$ cat config.mk
export PLATFORM = ihp-sg13g2
export DESIGN_NAME = mpram_write_arbiter
export DESIGN_NICKNAME = d
export VERILOG_FILES = /design/src/rtl/mpram_write_arbiter.sv
export SDC_FILE = /design/constraint.sdc
export NUM_CORES = 2
export LEC_CHECK = 0
export ABC_AREA = 1
export BUFFER_PORTS_ARGS = -buffer_cell sg13g2_buf_2
export CAP_MARGIN = 30
export CORE_AREA = 18 18 509 512
export CTS_BUF_LIST = sg13g2_buf_16
export CTS_CLUSTER_DIAMETER = 200
export DETAILED_ROUTE_END_ITERATION = 12
export DIE_AREA = 0 0 527 530
export SLEW_MARGIN = 20
export SYNTH_ARGS = -nofsm -noshare
export SYNTH_HDL_FRONTEND = slang
export SYNTH_HIERARCHICAL = 1
export SYNTH_SLANG_ARGS = --single-unit
export TNS_END_PERCENT = 30
$ cat constraint.sdc
create_clock -name clk -period 3.1 [get_ports clk]
set_input_delay 0.155 -clock clk [delete_from_list [all_inputs] [get_ports clk]]
set_output_delay 0.155 -clock clk [all_outputs]
set_load 0.03 [all_outputs]
$ cat src/rtl/mpram_write_arbiter.sv
// mpram_write_arbiter
//   Write-side front end for the LVT multi-port RAM. Each write port owns one
//   holding slot. Held slots that target the same address are serialized:
//   the oldest slot wins, ties go to the lowest port index. Winners are
//   registered onto the RAM write ports, so the RAM never sees two enabled
//   write ports with the same address in one cycle.
//
// Ports
//   clk, a_rst      : clock, asynchronous active-high reset
//   valid_i/ready_o : per-port request handshake
//   waddr_i/we_i/data_i : per-port request payload
//   en_w_o/we_o/waddr_o/data_o : registered RAM write ports (index i -> i)
//   idle_o          : no slot held and no RAM write enabled

// Per-port holding slot plus its registered RAM write port.
module mpram_write_arbiter_slot #(
    parameter int ADDR_WIDTH = 7,
    parameter int DATA_WIDTH = 64,
    parameter int BYTES_NUM  = 1,
    parameter int AGE_WIDTH  = 4
) (
    input  logic                  clk,
    input  logic                  a_rst,
    input  logic                  valid_i,
    input  logic                  blocked_i,
    input  logic [ADDR_WIDTH-1:0] addr_i,
    input  logic [BYTES_NUM-1:0]  we_i,
    input  logic [DATA_WIDTH-1:0] data_i,
    output logic                  ready_o,
    output logic                  held_o,
    output logic [AGE_WIDTH-1:0]  age_o,
    output logic [ADDR_WIDTH-1:0] slot_addr_o,
    output logic                  en_w_o,
    output logic [BYTES_NUM-1:0]  we_o,
    output logic [ADDR_WIDTH-1:0] waddr_o,
    output logic [DATA_WIDTH-1:0] data_o
);
    localparam logic [AGE_WIDTH-1:0] AGE_MAX = {AGE_WIDTH{1'b1}};

    logic                  held_q, held_d;
    logic [AGE_WIDTH-1:0]  age_q, age_d;
    logic [ADDR_WIDTH-1:0] addr_q, addr_d;
    logic [BYTES_NUM-1:0]  we_q, we_d;
    logic [DATA_WIDTH-1:0] data_q, data_d;

    logic                  en_q, en_d;
    logic [BYTES_NUM-1:0]  rwe_q, rwe_d;
    logic [ADDR_WIDTH-1:0] raddr_q, raddr_d;
    logic [DATA_WIDTH-1:0] rdata_q, rdata_d;

    logic issue;
    logic accept;

    assign issue   = held_q & ~blocked_i;
    // Issuing frees the slot this edge, so a new request can land in it
    // at the same edge without a bubble.
    assign ready_o = (~held_q | issue) & ~a_rst;
    assign accept  = valid_i & ready_o;

    always_comb begin
        held_d  = held_q;
        age_d   = age_q;
        addr_d  = addr_q;
        we_d    = we_q;
        data_d  = data_q;
        en_d    = 1'b0;
        rwe_d   = rwe_q;
        raddr_d = raddr_q;
        rdata_d = rdata_q;

        if (issue) begin
            en_d    = 1'b1;
            rwe_d   = we_q;
            raddr_d = addr_q;
            rdata_d = data_q;
        end

        if (accept) begin
            held_d = 1'b1;
            age_d  = '0;
            addr_d = addr_i;
            we_d   = we_i;
            data_d = data_i;
        end else if (issue) begin
            held_d = 1'b0;
            age_d  = '0;
        end else if (held_q && age_q != AGE_MAX) begin
            // held and not issued means blocked: grow older
            age_d = age_q + 1'b1;
        end
    end

    always_ff @(posedge clk or posedge a_rst) begin
        if (a_rst) begin
            held_q  <= 1'b0;
            age_q   <= '0;
            addr_q  <= '0;
            we_q    <= '0;
            data_q  <= '0;
            en_q    <= 1'b0;
            rwe_q   <= '0;
            raddr_q <= '0;
            rdata_q <= '0;
        end else begin
            held_q  <= held_d;
            age_q   <= age_d;
            addr_q  <= addr_d;
            we_q    <= we_d;
            data_q  <= data_d;
            en_q    <= en_d;
            rwe_q   <= rwe_d;
            raddr_q <= raddr_d;
            rdata_q <= rdata_d;
        end
    end

    assign held_o      = held_q;
    assign age_o       = age_q;
    assign slot_addr_o = addr_q;
    assign en_w_o      = en_q;
    assign we_o        = rwe_q;
    assign waddr_o     = raddr_q;
    assign data_o      = rdata_q;
endmodule

module mpram_write_arbiter #(
    parameter int DATA_DEPTH       = 128,
    parameter int DATA_WIDTH       = 64,
    parameter int WPORTS_NUM       = 6,
    parameter int BYTE_WRITE_WIDTH = 64,
    localparam int ADDR_WIDTH      = $clog2(DATA_DEPTH),
    localparam int BYTES_NUM       = DATA_WIDTH / BYTE_WRITE_WIDTH,
    localparam int AGE_WIDTH       = $clog2(WPORTS_NUM) + 1
) (
    input  logic                                  clk,
    input  logic                                  a_rst,
    input  logic [WPORTS_NUM-1:0]                 valid_i,
    output logic [WPORTS_NUM-1:0]                 ready_o,
    input  logic [WPORTS_NUM-1:0][ADDR_WIDTH-1:0] waddr_i,
    input  logic [WPORTS_NUM-1:0][BYTES_NUM-1:0]  we_i,
    input  logic [WPORTS_NUM-1:0][DATA_WIDTH-1:0] data_i,
    output logic [WPORTS_NUM-1:0]                 en_w_o,
    output logic [WPORTS_NUM-1:0][BYTES_NUM-1:0]  we_o,
    output logic [WPORTS_NUM-1:0][ADDR_WIDTH-1:0] waddr_o,
    output logic [WPORTS_NUM-1:0][DATA_WIDTH-1:0] data_o,
    output logic                                  idle_o
);
    logic [WPORTS_NUM-1:0]                 held;
    logic [WPORTS_NUM-1:0]                 blocked;
    logic [WPORTS_NUM-1:0][AGE_WIDTH-1:0]  slot_age;
    logic [WPORTS_NUM-1:0][ADDR_WIDTH-1:0] slot_addr;

    // A held slot yields to any other held slot on the same address that is
    // older, or equally old with a lower port index. Byte enables are not
    // considered: same address always conflicts. Later arrivals start at age 0
    // while waiters only grow, so a waiter is never overtaken by a newcomer.
    always_comb begin
        blocked = '0;
        for (int j = 0; j < WPORTS_NUM; j++) begin
            for (int k = 0; k < WPORTS_NUM; k++) begin
                if (k != j && held[j] && held[k] && slot_addr[k] == slot_addr[j] &&
                    ((slot_age[k] > slot_age[j]) ||
                     ((slot_age[k] == slot_age[j]) && (k < j)))) begin
                    blocked[j] = 1'b1;
                end
            end
        end
    end

    for (genvar i = 0; i < WPORTS_NUM; i++) begin : g_slot
        mpram_write_arbiter_slot #(
            .ADDR_WIDTH (ADDR_WIDTH),
            .DATA_WIDTH (DATA_WIDTH),
            .BYTES_NUM  (BYTES_NUM),
            .AGE_WIDTH  (AGE_WIDTH)
        ) u_slot (
            .clk         (clk),
            .a_rst       (a_rst),
            .valid_i     (valid_i[i]),
            .blocked_i   (blocked[i]),
            .addr_i      (waddr_i[i]),
            .we_i        (we_i[i]),
            .data_i      (data_i[i]),
            .ready_o     (ready_o[i]),
            .held_o      (held[i]),
            .age_o       (slot_age[i]),
            .slot_addr_o (slot_addr[i]),
            .en_w_o      (en_w_o[i]),
            .we_o        (we_o[i]),
            .waddr_o     (waddr_o[i]),
            .data_o      (data_o[i])
        );
    end

    assign idle_o = ~(|held) & ~(|en_w_o);
endmodule

# ---- Word level (Yosys, flattened, before mapping)
# Index checks and enable logic that the tools add are counted.
dict set report totals {
  regBits 900
  inputBits 440
  out_inout_bits 445
  wordCells 357
}
dict set report classes {
  addsub 6
  magnitude_cmp 30
  eq_ne 51
  mux 66
  bitwise_logic 40
  n_reduce_logical 110
}
# op n
set op_table {}
lappend op_table {{equality test 7 bit} 30}
lappend op_table {{> comparator 4 bit} 30}
lappend op_table {{logical AND 1 bit} 81}
lappend op_table {{2-to-1 mux 4 bit} 18}
lappend op_table {{equality test 4 bit} 15}
lappend op_table {{2-to-1 mux 1 bit} 48}
lappend op_table {{adder 4 x 1 -> 4 bit, second input constant} 6}
lappend op_table {{!= test 4 bit, second input constant} 6}
lappend op_table {{bitwise AND 1 bit} 19}
lappend op_table {{nonzero test 3 bit} 6}
lappend op_table {{logical OR 1 bit} 15}
lappend op_table {{NOT 1 bit} 15}
lappend op_table {{nonzero test 2 bit} 6}
lappend op_table {{OR reduction 6 bit} 2}
lappend op_table {{bitwise OR 1 bit} 6}

# ---- Depth between registers and ports, before layout
dict set report logic_depth {
  depth_word 14
  depth_mapped 18
  mapped_depth_nobuf 16
}

# ---- By module
# The synthesis kept the hierarchy.
# module instances cells_each area_per_inst_um2 seq_area_each_um2
set by_module_without_submodules {}
lappend by_module_without_submodules {mpram_write_arbiter_slot 6 488 10708.6 7348.3}
lappend by_module_without_submodules {mpram_write_arbiter 1 710 7718.0 0.0}

# ---- Worst setup path after synthesis
# OpenSTA, ideal clock, no wires.
dict set report synth_path {
  kind {input-to-reg}
  from {input a_rst}
  to {register g_slot[0].u_slot.data_q[46]}
  setup_ps 122
  t_arrival_ps 3123
  t_required_ps 2978
  setup_slack_ps -144
  stages 6
  n_path_buf 2
  path_cell_list {inv_1 > nand2_2 > nor2b_2 > buf_8 > buf_16 > mux2_1}
}
dict set report synth_between {
  elab_chain_len 3
}
# element line
set synth_rtl {}
lappend synth_rtl {{start: declaration} 136} ;# input logic a_rst,
lappend synth_rtl {{NOT 1 bit} 57} ;# assign ready_o = (~held_q | issue) & ~a_rst;
lappend synth_rtl {{bitwise AND 1 bit} 57}
lappend synth_rtl {{bitwise AND 1 bit} 58} ;# assign accept = valid_i & ready_o;
lappend synth_rtl {{end signal: assignment} 109} ;# data_q <= data_d;
lappend synth_rtl {{end: declaration} 44} ;# logic [DATA_WIDTH-1:0] data_q, data_d;
# Every way passes these cells.
# A chain may end at the register's enable or synchronous reset.

# ---- Worst setup path in the final report
dict set report layout_path {
  from {register g_slot[1].u_slot.held_q}
  to {register g_slot[1].u_slot.we_q}
}
dict set report layout_between {
  elab_chain_len 13
  word_cells_on_any_way 26
  cone_classes {mux (5); bitwise (6); reduce/logical (15)}
}
# element line
set layout_rtl {}
lappend layout_rtl {{start: declaration} 40} ;# logic held_q, held_d;
lappend layout_rtl {{start signal: assignment} 105} ;# held_q <= held_d;
lappend layout_rtl {{logical AND 1 bit (3 in a row)} 161} ;# if (k != j && held[j] && held[k] && slot_addr[k] == slot_addr[j] &&
lappend layout_rtl {{2-to-1 mux 1 bit (4 in a row)} 161}
lappend layout_rtl {{2-to-1 mux 1 bit (*)} 161}
lappend layout_rtl {{via blocked[1]} 149} ;# logic [WPORTS_NUM-1:0] blocked;
lappend layout_rtl {{NOT 1 bit (*)} 54} ;# assign issue = held_q & ~blocked_i;
lappend layout_rtl {{bitwise AND 1 bit (*)} 54}
lappend layout_rtl {{bitwise OR 1 bit (*)} 57}
lappend layout_rtl {{bitwise AND 1 bit (*)} 57}
lappend layout_rtl {{bitwise AND 1 bit (*)} 58}
lappend layout_rtl {{end signal: assignment} 108} ;# we_q <= we_d;
lappend layout_rtl {{end: declaration} 43} ;# logic [BYTES_NUM-1:0] we_q, we_d;
# Mark *: on every way through the listed nets, which the timed path passes. The rest lies on a longest branch.

==> results.toml <==
[timing]
setup_tns_ns = 0
final_hold_viol_count = 0
worst_clock_skew_ns = 0.06724
max_slew.worst_pin.slew_ns = 0.3797
grt_setup_unrepaired = "no"
max_slew_margin_pct = 84.86
finalSetupViolations = 0
finalCritPeriodShare_pct = 78.29
drv_slew = 0
pins_over_their_fanout_limit = 1
fmax_ghz = 0.4120
period_minus_slack_ns = 2.427

[critical_path]
critical_path_arrival_ns = 2.72
critical_path_class = "reg -> reg"
crit_slowest_cell = "sg13g2_buf_1"
worst_path_largest_cell_delay_ns = 0.24
worst-r2r-setup-slack_ns = 0.67
worst-path-buf-inv = 6
worst-endpoint-required_ns = 3.39
critPathMostFrequentCell = "sg13g2_buf_1"
cell_breakdown_of_the_critical_path = "buf_1 -> buf_1 -> nand2_1 -> inv_1 -> nand2_1 -> nor2_1 -> nand2_1 -> nor2_1 -> nand2_1 -> nand2_2 -> nor2b_2 -> nand2_2 -> nand2_2 -> nand2_2 -> nor2b_2 -> buf_1 -> buf_1 -> buf_1 -> mux2_1"
timing.critical_path.fanout_max = 8
timing.critical_path.from_type = "flop"
worst_path_dominant_cell_family = "buffers and inverters"
critical_path.endpoint_type = "flop"

[floorplan]
num_rows = 130
dieArea_um2 = 279300
core_region_area_um2 = 241100
die_h_um = 530
well_tap_count = 0
boundaryPins = 885
die_w_um = 527
initial_core_utilization_pct = 29.86

[pwr]
power.density_cell_area_nw_per_um2 = 378.7
report.power.total_mw = 36.05
power_leakage_nw = 9991
largest_voltage_drop_on_the_vdd_net_v = 0.007506

[clock_tree]
tritoncts = "built"
cts_max_path_buffers = 4
ctsHtreeMaxLevel = 5
cts-buffers-inserted = 162
clock_latency_ns = 0.46
clock_tree.root_cell = "sg13g2_buf_16"
cts.sinks = 900
cts.clk_slew.worst_paths_ns = 0.03

[flow_run]
max_cap_violations = 0

[layout]
layout_commonest_cell = "sg13g2_dfrbpq_1"
area_delta_synth_final_pct = 32.28
final_cell_mix = "sg13g2_dfrbpq_1 (900), sg13g2_buf_2 (893), sg13g2_nand2_1 (526)"
finalCoreUtilization_pct = 39.49
final-seq-area_um2 = 44090
fillCellCount = 14050
multiInputGateArea_um2 = 21250
nets = 5841
drive_above_1_share_pct = 23.79
diodes = 0

[min_path]
hold_removal_path_class = "in -> reg"

[placement]
place.gp.congestion = 0.6271
hpwl_mm = 145.3
io_buffers = 884

[logic_synthesis]
syn_nets = 4078
top_reg_cell_synth = "sg13g2_dfrbpq_1"
netlist_instances = 3638
yosysWarnings = 9
ys_seq_area_share_pct = 61.26
post_synth.cell_area_avg_um2 = 19.78
post_synth_instance_area_um2 = 71970
yosys_register_bits = 900
ys_types = 32

[grt]
track_usage_pct = 8.588
grt_start_max_net_pins = 17
grt_pass1_wl_mm = 272.3
first_global_vias = 32820
global_route.overflow_total = 0
antenna_found_initial = 5

[status]
violations = "fanout limit"
status = "complete, but fails checks"

[routing]
final_antenna_net_count = 0
post-route-drc-count = 0
route.detailed.vias_per_inst = 5.877
routed-via-count = 31820
wire_per_inst_um = 36.29
drt_first_pass_iters = 5
detailed_route_wl_mm = 196.5
violation_count_after_the_first_detailed_route_iteration = 1770
per-stage QoR:
stage / std cells / hold WS, ns / instance area (um^2) / setup WS [ns]
after CTS: 5349 / 0.02954 / 94130 / 0.6733
after global placement: 4736 / 0.2762 / 78980 / 0.7143
after global routing: 5415 / -0.01343 / 95210 / 0.2448
final: 5415 / 0.1390 / 95210 / 0.6729
after detailed placement: 4736 / 0.2795 / 78980 / 0.6956
after floorplan: 3638 / 0.2544 / 71980 / 1.034
timing repair:
action                    4_1_cts  5_1_grt
hold buffers                  435       66
hold endpoints to repair      432       84
setup buffers                   0        0
gates resized for setup         0        0
final cells by class:
class / count / area share (%)
Clock buffer: 177 / 8.433
Multi-Input combinational cell: 2130 / 22.32
Clock inverter: 1 / 0.01143
Timing Repair Buffer: 1809 / 20.28
Sequential cell: 900 / 46.31
Inverter: 398 / 2.645
routing by layer:
| layer | GRT usage [%] | vias to the layer above | routed length, um |
|---|---|---|---|
| Metal1 | - | 15920 | - |
| Metal2 | 18.69 | 15000 | 92780 |
| Metal3 | 15.56 | 870 | 95820 |
| Metal4 | 0.3704 | 34 | 7471 |
| Metal5 | 0 | - | 439 |
logic make-up after synthesis:
kind of cell,count (synthesis),share of synthesized area (%)
DFF,900,61.26
xor gates and xnor gates,64,1.291
muxes,312,7.866
and+or+nand+nor,1138,12.55
buffers and inverters,608,9.217
AOI/OAI and AO/OA,616,7.817
cell usage after synthesis (all sizes together) (13+ instances only):
| master | number | area, um^2 |
|---|---|---|
| nand2 | 619 | 4830 |
| a21oi | 315 | 2874 |
| nand2b | 17 | 165.1 |
| nor2b | 31 | 339.3 |
| xnor2 | 13 | 188.7 |
| buf | 210 | 4126 |
| nand3 | 31 | 281.2 |
| o21ai | 289 | 2622 |
| dfrbpq | 900 | 44090 |
| inv | 398 | 2508 |
| xor2 | 51 | 740.3 |
| mux2 | 312 | 5661 |
| nor2 | 424 | 3230 |
flip-flops by register name (all words and copies together) (netlist names):
signal	cells
g_slot.u_slot/data_o	384
g_slot.u_slot/data_q	384
g_slot.u_slot/slot_addr_o	42
g_slot.u_slot/waddr_o	42
g_slot.u_slot/age_o	24
g_slot.u_slot/en_w_o	6
g_slot.u_slot/held_o	6
g_slot.u_slot/we_o	6
g_slot.u_slot/we_q	6
power by group:
group | total, mW | switching, mW | internal, mW
Clock | 12.2 | 3.87 | 8.31
Sequential | 18.7 | 0.860 | 17.9
Combinational | 5.12 | 3.04 | 2.08
worst paths after layout:
kind,from,end,depth (start not counted)
setup / recovery,g_slot[1].u_slot/held_o$_DFFE_PP0P_,g_slot[1].u_slot/we_q$_DFFE_PP0P_,19
hold / removal,valid_i[2],g_slot[2].u_slot/data_q[18]$_DFFE_PP0P_,3
setup reg to reg,g_slot[1].u_slot/held_o$_DFFE_PP0P_,g_slot[1].u_slot/we_q$_DFFE_PP0P_,19
hold reg to reg,g_slot[2].u_slot/data_q[41]$_DFFE_PP0P_,g_slot[2].u_slot/data_o[41]$_DFFE_PP0P_,2
max in group asynchronous,a_rst,g_slot[5].u_slot/data_q[50]$_DFFE_PP0P_,9
min in group asynchronous,a_rst,g_slot[4].u_slot/slot_addr_o[2]$_DFFE_PP0P_,3
tightest hold or removal path, delay by kind of cell:
kind / cells / cell delay (ns)
buffers and inverters: 1 / 0.06
AND/OR/NAND/NOR: 1 / 0.16
AO/OA/AOI/OAI: 1 / 0.11
Power figures use the tool's default switching activity.
